## config.mk

```make
export PLATFORM = asap7
export DESIGN_NAME = alu_arbiter
export DESIGN_NICKNAME = d
export VERILOG_FILES = /design/src/rtl/alu_arbiter.sv
export SDC_FILE = /design/constraint.sdc
export NUM_CORES = 1
export LEC_CHECK = 0
export ABC_AREA = 1
export CORE_AREA = 1.2 1.2 11.9 12.1
export CORNER = WC
export DETAILED_ROUTE_END_ITERATION = 6
export DIE_AREA = 0 0 13.1 13.3
export DONT_BUFFER_PORTS = 1
export SLEW_MARGIN = 20
export SYNTH_ARGS = -nofsm -noshare
export SYNTH_HDL_FRONTEND = slang
export SYNTH_SLANG_ARGS = --single-unit
```

## constraint.sdc

```tcl
# times in ps, capacitances in fF
create_clock -name clk -period 961 [get_ports clk]
set_input_delay 48.05 -clock clk [delete_from_list [all_inputs] [get_ports clk]]
set_output_delay 48.05 -clock clk [all_outputs]
set_load 1 [all_outputs]
```

## src/rtl/alu_arbiter.sv

```systemverilog
// Round-robin arbiter sharing one ALU operand/select path among four requesters.
// Latency: request sampled at edge E, response valid at edge E+RESULT_WAIT; RESULT_WAIT+2 cycles per op minimum.
// Backpressure: response held in RESP until rsp_ready; req ignored outside IDLE, pending requests wait.
module alu_arbiter #(
  parameter int WIDTH       = 8,
  parameter int RESULT_WAIT = 1   // legal range 1..15
) (
  input  logic               clk,
  input  logic               rst_n,
  input  logic [3:0]         req,
  input  logic [4*WIDTH-1:0] req_a,
  input  logic [4*WIDTH-1:0] req_b,
  input  logic [7:0]         req_op,
  output logic [3:0]         gnt,
  output logic [WIDTH-1:0]   alu_a,
  output logic [WIDTH-1:0]   alu_b,
  output logic [1:0]         alu_sel,
  input  logic [WIDTH-1:0]   alu_y,
  output logic               rsp_valid,
  input  logic               rsp_ready,
  output logic [1:0]         rsp_id,
  output logic [WIDTH-1:0]   rsp_data,
  output logic               busy
);

  typedef enum logic [1:0] {IDLE, EXEC, RESP} state_t;

  // Counter is loaded with WAIT-1 so operands stay on the ALU for exactly RESULT_WAIT cycles.
  localparam logic [3:0] WAIT_LOAD = 4'(RESULT_WAIT - 1);

  state_t     state;
  logic [1:0] rr_ptr;
  logic [3:0] wait_cnt;
  logic [1:0] win_id;
  logic       win_vld;

  // Pick the first requester at or after rr_ptr; scan from farthest so the nearest one wins.
  always_comb begin
    win_id  = 2'd0;
    win_vld = 1'b0;
    for (int k = 3; k >= 0; k--) begin
      if (req[rr_ptr + 2'(k)]) begin
        win_id  = rr_ptr + 2'(k);
        win_vld = 1'b1;
      end
    end
  end

  // Sequencing FSM: grant and latch operands, wait for the result, then hold the response.
  always_ff @(posedge clk or negedge rst_n) begin
    if (!rst_n) begin
      state     <= IDLE;
      rr_ptr    <= 2'd0;
      wait_cnt  <= 4'd0;
      gnt       <= 4'd0;
      alu_a     <= '0;
      alu_b     <= '0;
      alu_sel   <= 2'd0;
      rsp_valid <= 1'b0;
      rsp_id    <= 2'd0;
      rsp_data  <= '0;
    end else begin
      gnt <= 4'd0;
      case (state)
        IDLE: begin
          if (win_vld) begin
            alu_a    <= req_a[win_id*WIDTH +: WIDTH];
            alu_b    <= req_b[win_id*WIDTH +: WIDTH];
            alu_sel  <= req_op[win_id*2 +: 2];
            rsp_id   <= win_id;
            gnt      <= 4'b0001 << win_id;
            wait_cnt <= WAIT_LOAD;
            state    <= EXEC;
          end
        end
        EXEC: begin
          if (wait_cnt == 4'd0) begin
            rsp_data  <= alu_y;
            rsp_valid <= 1'b1;
            state     <= RESP;
          end else begin
            wait_cnt <= wait_cnt - 4'd1;
          end
        end
        RESP: begin
          if (rsp_ready) begin
            rsp_valid <= 1'b0;
            rr_ptr    <= rsp_id + 2'd1;
            state     <= IDLE;
          end
        end
        default: state <= IDLE;
      endcase
    end
  end

  assign busy = (state != IDLE);

endmodule
```

# == Word-level counts from Yosys, hierarchy flattened ==
# Index checks and enable logic that the tools add are counted.
# word_totals
register_bits,41
input_bits,87
output_inout_bits,34
word_cells,68
# classes
add_sub_neg,5
n_lt_le_gt_ge,4
n_eq_ne,6
shift,4
n_mux,28
reduce_logical,11
# ops
cell,count
$shiftx 32x6->8,2
$mux 4,4
$mux 2,7
$lt 2x3->1 const B,4
$mux 1,10
$reduce_and 3->1,3
$bmux 1 s2,4
$ne 2x2->1 const B,4
$pmux 4 s2,1
$shiftx 8x4->2,1
$pmux 2 s3,1
$reduce_and 2->1,3
$reduce_bool 2->1,3
$add 2x1->2 const B,2
$add 2x2->2 const B,2
$logic_not 4->1,1
$shl 1x2->4 const A,1
$sub 4x1->4 const B,1
$eq 2x1->1 const B,1
$eq 2x2->1 const B,1
$logic_not 2->1,1
$pmux 1 s2,1

# == Longest topological paths before layout ==
# Gate-level depths: netlist of the first run.
# depth
ltp_word,10
mapped_depth,13
ltp_nobuf,12

# == Worst setup path after synthesis of the first run ==
# No wires, ideal clock.
# synth_timing
kind,reg2reg
from,reg rr_ptr[0]
to,reg alu_a[6]
setup_time_ps,36.3
arrival_time_ps,453.7
required_ps,924.7
setup_slack_ps,471.0
path_stages_with_launch,14
n_path_buf,2
synth_period_minus_slack_ps,490.0
cell_sequence,DFFASRHQNx1 -> BUFx6f -> NAND2x1 -> AOI21x1 -> NOR2x1 -> INVx1 -> AOI21x1 -> NAND2x2 -> NAND2x2 -> INVx3 -> BUFx6f -> AOI21x1 -> AOI21x1 -> NAND2x1
# synth_via
elab_chain_len,8
word_cells_on_any_way,21
classes_between,3 x add/sub; 1 x shift; 16 x mux; 1 x reduce/logical
# synth_lines
element,line_no,text
"start, declared",32,logic [1:0] rr_ptr;
"start signal, assigned",88,rr_ptr <= rsp_id + 2'd1;
$add 2x2->2,"42, 43",
$bmux 1 s2,42,if (req[rr_ptr + 2'(k)]) begin
$mux 1 (implied by the code),42,
$mux 2 or $mux 1 (tied branches) (4 in a row),42,
$shiftx 32x6->8 or $reduce_and 2->1 (tied branches),--,
"end signal, assigned",67,alu_a <= req_a[win_id*WIDTH +: WIDTH];
"end, declared",15,"output logic [WIDTH-1:0] alu_a,"
# Several ways; a longest one is shown, not always the timed one. The select of a mux whose other input is x is not followed.
# A chain may end at the register's enable or synchronous reset.

# == Worst setup path in the final report of the first run ==
# layout_timing
from,reg rr_ptr[0]
to,reg alu_a[4]
# Same word-level chain as after synthesis.

==> results.sh, run 1 <==
export IMPL_gp_congestion=0.5497
export IMPL_m3_length_um=460
export IMPL_relSlewSlack_pct=40.98
export IMPL_num_rows=39
export IMPL_hold_viol_final=0
export IMPL_route_m4_wl_um=89
export IMPL_cts_hold_buf=78
export IMPL_grt_pass1_wl_um=1621
export IMPL_synth_distinct_cells=27
export IMPL_ys_seq_area_share_pct=34.93
export IMPL_areaGrowthSynthToFinish_pct=21.69
export IMPL_clock_latency_ps=82
export IMPL_max_cap_viol_count=0
export IMPL_hpwlAfterDp_um=750.4
export IMPL_worstReg2RegStart="rr_ptr[0]"
export IMPL_max_freq_ghz=1.209
export IMPL_syn_avg_cell_area_sq_um=0.1209
export IMPL_avgRoutedWirePerCell_um=1.776
export IMPL_cts_htree_levels=2
export IMPL_rsz0062_at_grt="false"
export IMPL_setup_viol=0
export IMPL_critPathRequiredTime_ps=1016
export IMPL_worstPathCellList="INVx2 > NAND2x1 > NAND2x1 > NAND2x1 > NAND2x1 > AOI21x1 > NAND2x2 > NAND2x2 > BUFx2 > AND2x2 > OAI21x1 > BUFx2 > NAND2x1 > BUFx2"
export IMPL_dp_cells=475
export IMPL_period_needed_ps=827.3
export IMPL_post_cts_repair_setup_buffers=0
export IMPL_worstSetupStartpointType="register"
export IMPL_antennaDiodeCount=0
export IMPL_grt_pass1_vias=3427
export IMPL_synthesis_area_sq_um=44.50
export IMPL_die_y_um=13.30
export IMPL_wl_um=1000
export IMPL_skew_ps=5.612
export IMPL_num_io_pins=121
export IMPL_slew_viol_final=0
export IMPL_setup_worst_path_class="reg -> reg"
export IMPL_syn_inst=368
export IMPL_cts_clk_slew_worst_paths_ps=38
export IMPL_hold_class="in -> async"
export IMPL_vias=3280
export IMPL_drt_first_pass_iters=4
export IMPL_viasPerCell=5.826
export IMPL_r2r_end="alu_a[4]"
export IMPL_crit_fanout=26
export IMPL_drc=0
export IMPL_clock_path_buffers=2
export IMPL_dieArea_sq_um=174.2
export IMPL_numPortBuffers=0
export IMPL_cpPeakStageDelay_ps=168
export IMPL_status="finished clean"
export IMPL_slowest_stage="DFFASRHQNx1"
export IMPL_ys_ff_latch=41
export IMPL_tightestPinTransition_ps=188.9
export IMPL_reg2reg_depth=14
export IMPL_grt_use_total_pct=7.236
export IMPL_cp_arrival_ps=882
export IMPL_stdcell_count=563
export IMPL_core_area_sq_um=112.0
export IMPL_fin_nets=571
export IMPL_wl_m2_um=344
export IMPL_period_share_pct=86.09
export IMPL_ant_nets=0
export IMPL_start_util_pct=39.72
export IMPL_r2r_slack_ps=134
export IMPL_drive_gt1_share_pct=28.45
export IMPL_cts_root_buf="BUFx4"
export IMPL_tns_ps=0
export IMPL_grt_start_max_net_pins=42
export IMPL_grt_ovfl_total=0
export IMPL_critical_path_most_common_cell="NAND2x1"
export IMPL_n_fill_cell=641
export IMPL_die_x_um=13.10
export IMPL_drtIter0Drc=58
export IMPL_cts_tree="done"
export IMPL_cp_end_kind="register"
export IMPL_yosysWarnings=1
export IMPL_cts_sinks=41
export IMPL_cts_buffers=5
state kept, by name, indices dropped and copies added, names as in the netlist:
register / flops
state: 2
rr_ptr: 2
alu_a: 8
rsp_data: 8
rsp_id: 2
wait_cnt: 4
alu_b: 8
rsp_valid: 1
alu_sel: 2
gnt: 4
metal layers:
| layer | GRT usage [%] | vias to the layer above | share of wire (%) |
|---|---|---|---|
| M4 | 2.953 | 82 | 8.9 |
| M6 | 0 | 0 | 0 |
| M7 | 0 | - | 0 |
| M1 | - | 1324 | - |
| M3 | 13.52 | 185 | 46 |
| M2 | 14.61 | 1689 | 34 |
| M5 | 4.749 | 0 | 10 |
critical path, delay by kind of cell (launching register included):
kind	cells	cell delay, ps
AND/OR/NAND/NOR	8	372
buffers and inverters	4	202
flip-flops	1	168
AO/OA/AOI/OAI	2	45
area by class of cell:
type	count	area [sq um]	share of cell area, %
clock buffer	6	0.7144	1.319
tap	78	2.274	4.200
clock inverter	2	0.1458	0.2693
multi-input combinational	229	23.66	43.70
inverter	82	3.674	6.785
tie	41	1.793	3.312
sequential	41	15.54	28.70
timing repair buffer	84	6.342	11.71
kinds of logic after synthesis:
kind of cell | synth area share [%]
buffers and inverters | 11.80
AOI/OAI and AO/OA | 24.05
DFF | 34.93
and+or+nand+nor | 27.65
xor gates and xnor gates | 1.474
other | 0.09830
cells in the mapped netlist, drive strengths merged:
cell / number / area, sq um
OAI21: 25 / 2.916
NOR3: 1 / 0.1604
AND4: 2 / 0.2041
TIEHI: 1 / 0.04374
OA21: 3 / 0.3062
AND3: 16 / 1.400
NAND3: 8 / 1.414
AND2: 19 / 1.662
OR2: 10 / 0.8748
XNOR2: 2 / 0.3353
INV: 82 / 3.674
OR3: 3 / 0.2624
BUF: 15 / 1.575
NAND2: 31 / 3.003
XOR2: 2 / 0.3208
AOI21: 48 / 5.599
DFFASRHQN: 41 / 15.54
AO22: 1 / 0.1312
AO21: 20 / 1.750
NOR2: 38 / 3.324
per-stage QoR:
| step | setup slack, ps | util [%] | area (sq um) | hold slack [ps] |
|---|---|---|---|---|
| after floorplan | 471.0 | - | 46.25 | 19.80 |
| after global placement | 196.1 | 42.24 | 47.31 | 21.03 |
| after detailed placement | 178.5 | 42.24 | 47.31 | 20.96 |
| after CTS | 135.1 | 48.21 | 54.00 | 0.3590 |
| after global routing | 95.34 | 48.34 | 54.15 | 5.249 |
| final | 133.7 | 48.34 | 54.15 | 5.942 |
worst max-delay path by stage:
stage | start | end | slack [ps] | cells after the start
2_1_floorplan | rr_ptr[0] | alu_a[6] | 471 | 13
3_3_place_gp | rr_ptr[0] | alu_a[5] | 196 | 12
3_5_place_dp | rr_ptr[0] | alu_a[6] | 179 | 12
4_1_cts | rr_ptr[0] | alu_a[4] | 135 | 14
5_1_grt | rr_ptr[0] | alu_a[4] | 95 | 14
6_report | rr_ptr[0] | alu_a[4] | 134 | 14
layout by cell type, fill, tap and decap left out, drive strengths merged:
cell type  count
NAND3          8
OA21           3
NOR3           1
AO21          20
BUF           90
OR2           10
XNOR2          2
AOI21         48
DFFASRHQN     41
AND4           2
NOR2          38
NAND2         31
AND2          19
XOR2           2
OR3            3
AO22           1
AND3          16
OAI21         25
INV           84
TIEHI         41
Power of run 1 is not shown: default switching activity piles up to over one toggle a cycle in this logic, so the estimate is an artifact.
==> run 2: changes to the inputs <==
--- a/config.mk
+++ b/config.mk
@@ -11,6 +11,7 @@
 export DETAILED_ROUTE_END_ITERATION = 6
 export DIE_AREA = 0 0 13.1 13.3
 export DONT_BUFFER_PORTS = 1
+export PLACE_DENSITY = 0.66
 export SLEW_MARGIN = 20
 export SYNTH_ARGS = -nofsm -noshare
 export SYNTH_HDL_FRONTEND = slang
==> constraint.sdc (replaced) <==
# times in ps, capacitances in fF
create_clock -name clk -period 961 [get_ports clk]
set_input_delay 96.1 -clock clk [delete_from_list [all_inputs] [get_ports clk]]
set_output_delay 96.1 -clock clk [all_outputs]
set_load 1 [all_outputs]
==> run 2 against run 1 <==
  * Die area did not move
  * First-iteration DRC count increased by 22%
  * Clock skew about the same
  * Clock-buffer cell count grew 2
  * Non-clock buffer count down 78
  * Critical path depth shrank 2
  * Fmax rose by 16%
  * Setup slack better by 110 ps
  * Global-route usage is 0.56 points lower
  * Register-to-register slack better by 110 ps
  * Critical path type unchanged
==> results.sh, run 2 (synthesis results as in run 1) <==
export IMPL_relSlewSlack_pct=25.13
export IMPL_cts_buffers=5
export IMPL_largest_registers="alu_a (8), alu_b (8), rsp_data (8)"
export IMPL_worstPathCellList="INVx2 > NAND2x1 > NAND2x1 > NAND2x1 > NAND2x1 > AOI21x1 > NAND2x2 > NAND2x2 > INVx3 > NAND2x1 > AOI21x1 > OAI21x1"
export IMPL_hpwlAfterDp_um=765.2
export IMPL_max_freq_ghz=1.400
export IMPL_tightestPinTransition_ps=239.6
export IMPL_cts_htree_levels=2
export IMPL_skew_ps=5.603
export IMPL_n_fill_cell=593
export IMPL_clock_path_buffers=2
export IMPL_grt_ovfl_total=0
export IMPL_critical_path_most_common_cell="NAND2x1"
export IMPL_tns_ps=0
export IMPL_viasPerCell=6.326
export IMPL_wl_um=943
export IMPL_numPortBuffers=0
export IMPL_hold_class="in -> async"
export IMPL_cts_clk_slew_worst_paths_ps=36
export IMPL_setup_worst_path_class="reg -> reg"
export IMPL_status="finished clean"
export IMPL_core_area_sq_um=112.0
export IMPL_avgRoutedWirePerCell_um=1.944
export IMPL_start_util_pct=39.72
export IMPL_cts_root_buf="BUFx4"
export IMPL_hold_viol_final=0
export IMPL_worstSetupStartpointType="register"
export IMPL_drt_first_pass_iters=3
export IMPL_gp_congestion=0.5495
export IMPL_drtIter0Drc=71
export IMPL_fin_nets=493
export IMPL_mostFrequentLayoutCell="INVx1"
export IMPL_drive_gt1_share_pct=14.74
export IMPL_num_io_pins=121
export IMPL_slew_viol_final=0
export IMPL_timing_hold_ws_ps=9.011
export IMPL_stdcell_count=485
export IMPL_die_x_um=13.10
export IMPL_post_cts_repair_setup_buffers=0
export IMPL_cts_hold_buf=1
export IMPL_setup_viol=0
export IMPL_period_share_pct=74.35
export IMPL_slowest_stage="DFFASRHQNx1"
export IMPL_cts_sinks=41
export IMPL_grt_pass1_wl_um=1487
export IMPL_critPathRequiredTime_ps=1012
export IMPL_drc=0
export IMPL_period_needed_ps=714.5
export IMPL_num_rows=39
export IMPL_areaGrowthSynthToFinish_pct=8.880
export IMPL_grt_pass1_vias=2975
export IMPL_cp_end_kind="register"
export IMPL_vias=3068
export IMPL_clock_latency_ps=81
export IMPL_rsz0062_at_grt="false"
export IMPL_cp_arrival_ps=765
export IMPL_grt_use_total_pct=6.674
export IMPL_dieArea_sq_um=174.2
export IMPL_ant_nets=0
export IMPL_max_cap_viol_count=0
export IMPL_die_y_um=13.30
export IMPL_dp_cells=476
export IMPL_cts_tree="done"
export IMPL_grt_start_max_net_pins=42
export IMPL_crit_fanout=34
export IMPL_final_cell_mix="77 x INVx1, 48 x AOI21x1, 41 x DFFASRHQNx1, 41 x TIEHIx1, 38 x NOR2x1"
export IMPL_cpPeakStageDelay_ps=170
export IMPL_antennaDiodeCount=0
## run 2: per-layer routing
layer  GRT usage, %  vias up  wire length, um
M3            12.37      206              434
M6                0        0                0
M7                0        -                0
M2            13.98     1606              322
M5            3.938        0               87
M4            2.744       88               99
M1                -     1168                -
## run 2: cell type report
| class | count | area [sq um] | share of cell area (%) |
|---|---|---|---|
| Clock buffer | 8 | 0.9914 | 2.046 |
| Inverter | 82 | 3.674 | 7.584 |
| Multi-Input combinational cell | 229 | 23.66 | 48.84 |
| Sequential cell | 41 | 15.54 | 32.08 |
| Tap cell | 78 | 2.274 | 4.695 |
| Tie cell | 41 | 1.793 | 3.701 |
| Timing Repair Buffer | 6 | 0.5103 | 1.053 |
## run 2: worst paths after layout
check                      depth (start not counted)  startpoint     endpoint  slack (ps)
max                                               12   rr_ptr[0]     alu_a[1]         246
min                                                1       rst_n     alu_b[2]           9
max reg2reg                                       12   rr_ptr[0]     alu_a[1]         246
min reg2reg                                        1   rsp_valid    rsp_valid          84
max in group asynchronous                          1       rst_n  rsp_data[1]         910
min in group clk                                   1    alu_y[1]  rsp_data[1]          14
## run 2: per-stage QoR
step                      setup WS [ps]  instance area (sq um)  utilization (%)
after floorplan                   471.0                  46.25                -
after global placement            268.1                  47.31            42.24
after detailed placement          255.4                  47.31            42.24
after CTS                         249.4                  48.45            43.25
after global routing              202.6                  48.45            43.25
final                             246.5                  48.45            43.25
## run 2: worst max-delay path, delay by kind of cell (launching register included)
kind / cells / cell delay [ps]
flip-flops: 1 / 170
buffers and inverters: 2 / 141
AO/OA/AOI/OAI: 3 / 69
AND/OR/NAND/NOR: 7 / 296
Power of run 2 is left out for the same reason.
==> run 3: changes to the inputs <==
--- a/config.mk
+++ b/config.mk
@@ -11,7 +11,7 @@
 export DETAILED_ROUTE_END_ITERATION = 6
 export DIE_AREA = 0 0 13.1 13.3
 export DONT_BUFFER_PORTS = 1
-export PLACE_DENSITY = 0.66
+export PLACE_DENSITY = 0.68
 export SLEW_MARGIN = 20
 export SYNTH_ARGS = -nofsm -noshare
 export SYNTH_HDL_FRONTEND = slang
==> constraint.sdc (replaced) <==
# times in ps, capacitances in fF
create_clock -name clk -period 594 [get_ports clk]
set_input_delay 59.4 -clock clk [delete_from_list [all_inputs] [get_ports clk]]
set_output_delay 59.4 -clock clk [all_outputs]
set_load 1 [all_outputs]
==> run 3 against run 2 <==
  * Critical path type unchanged
  * Highest routed layer unchanged
  * Sequential share of layout area fell by 1.6 points
  * Final area is 5.1% higher
  * Flip-flop and latch count did not move
==> results.sh, run 3 (synthesis results as in run 1) <==
export IMPL_slew_viol_final=0
export IMPL_cts_buffers=5
export IMPL_n_fill_cell=616
export IMPL_dieArea_sq_um=174.2
export IMPL_setup_worst_path_class="reg -> reg"
export IMPL_cts_root_buf="BUFx4"
export IMPL_drc=0
export IMPL_slowest_stage="DFFASRHQNx1"
export IMPL_rsz0062_at_grt="false"
export IMPL_avgRoutedWirePerCell_um=1.872
export IMPL_num_io_pins=121
export IMPL_cts_htree_levels=2
export IMPL_grt_pass1_wl_um=1504
export IMPL_cts_sinks=41
export IMPL_areaGrowthSynthToFinish_pct=14.48
export IMPL_numPortBuffers=0
export IMPL_die_y_um=13.30
export IMPL_core_area_sq_um=112.0
export IMPL_relSlewSlack_pct=53.99
export IMPL_cts_clk_slew_worst_paths_ps=36
export IMPL_drive_gt1_share_pct=20.78
export IMPL_ant_nets=0
export IMPL_mostFrequentLayoutCell="INVx1"
export IMPL_max_cap_viol_count=0
export IMPL_clock_path_buffers=2
export IMPL_cts_tree="done"
export IMPL_final_core_util_pct=45.48
export IMPL_cp_end_kind="register"
export IMPL_worstPathCellList="BUFx3 > NOR2x1 > NOR2x1 > AND2x2 > AOI21x1 > NAND2x2 > INVx3 > OAI21x1 > OAI21x1 > BUFx2"
export IMPL_drtIter0Drc=56
export IMPL_viasPerCell=6.141
export IMPL_vias=3169
export IMPL_critPathRequiredTime_ps=649
export IMPL_num_rows=39
export IMPL_largest_registers="alu_a (8), alu_b (8), rsp_data (8)"
export IMPL_final_cell_mix="77 x INVx1, 48 x AOI21x1, 41 x DFFASRHQNx1, 41 x TIEHIx1, 38 x NOR2x1"
export IMPL_setup_viol=0
export IMPL_wl_m2_um=310
export IMPL_top_layer="M5"
export IMPL_wl_um=966
export IMPL_crit_fanout=9
export IMPL_timing_hold_ws_ps=2.967
export IMPL_critPathTopFamily="simple AND/OR/NAND/NOR gates"
export IMPL_clock_latency_ps=81
export IMPL_grt_use_total_pct=6.721
export IMPL_grt_ovfl_total=0
export IMPL_period_needed_ps=568.2
export IMPL_skew_ps=4.760
export IMPL_tns_ps=0
export IMPL_period_share_pct=95.65
export IMPL_hold_viol_final=0
export IMPL_tightestPinTransition_ps=147.2
export IMPL_gp_congestion=0.5407
export IMPL_placed_area_sq_um=47.73
export IMPL_fin_nets=524
export IMPL_hold_class="in -> reg"
export IMPL_start_util_pct=39.72
export IMPL_drt_first_pass_iters=4
export IMPL_critPathBufInv=3
export IMPL_antennaDiodeCount=0
export IMPL_m3_length_um=455
export IMPL_route_m4_wl_um=104
export IMPL_status="finished clean"
export IMPL_grt_pass1_vias=3221
export IMPL_cpPeakStageDelay_ps=115
export IMPL_hpwlAfterDp_um=762.1
export IMPL_grt_start_max_net_pins=42
export IMPL_cp_arrival_ps=623
export IMPL_worstSetupStartpointType="register"
export IMPL_fin_area_sq_um=50.94
export IMPL_die_x_um=13.10
export IMPL_max_freq_ghz=1.760
==> run 3: changes by cell type in the layout (fill, tap and decap cells not counted) <==
cell | previous run | this run
BUFx2 | 6 | 31
BUFx3 | 0 | 4
BUFx6f | 1 | 3
INVx2 | 4 | 3
INVx4 | 0 | 1
==> run 3: per-stage QoR <==
stage	std cells	setup slack (ps)
after floorplan	408	104.0
after global placement	479	47.80
after detailed placement	479	36.14
after CTS	506	11.26
after global routing	516	3.450
final	516	25.83
==> run 3: final cells by class <==
cell class | count | area, sq um | share of cell area, %
Multi-Input combinational cell | 229 | 23.66 | 46.45
Sequential cell | 41 | 15.54 | 30.51
Inverter | 82 | 3.703 | 7.270
Timing Repair Buffer | 37 | 2.974 | 5.839
Tap cell | 78 | 2.274 | 4.465
Tie cell | 41 | 1.793 | 3.520
Clock buffer | 8 | 0.9914 | 1.946
==> run 3: final timing paths <==
path	slack, ps	to	from	cells past startpoint
min reg2reg	83	rsp_valid	rsp_valid	1
max	26	alu_a[3]	rr_ptr[0]	10
max reg2reg	26	alu_a[3]	rr_ptr[0]	10
min	3	alu_a[6]	req_a[30]	3
max in group asynchronous	530	rsp_data[0]	rst_n	3
min in group asynchronous	25	alu_a[4]	rst_n	3
==> run 3: timing repair <==
action / CTS / global route
setup endpoints to repair: 0 / 4
hold endpoints to repair: 54 / 14
hold buffers: 19 / 10
setup buffers: 0 / 0
==> run 3: metal layers <==
layer	up-vias	track usage, %
M7	-	0
M6	0	0
M5	0	4.448
M4	81	2.999
M3	197	12.87
M2	1661	12.91
M1	1230	-
==> run 3: tightest hold or removal path, cell delays in order <==
cell and delay [ps]:
AO21x1 25, AOI21x1 16, NAND2x1 11
Power of run 3 is left out for the same reason.
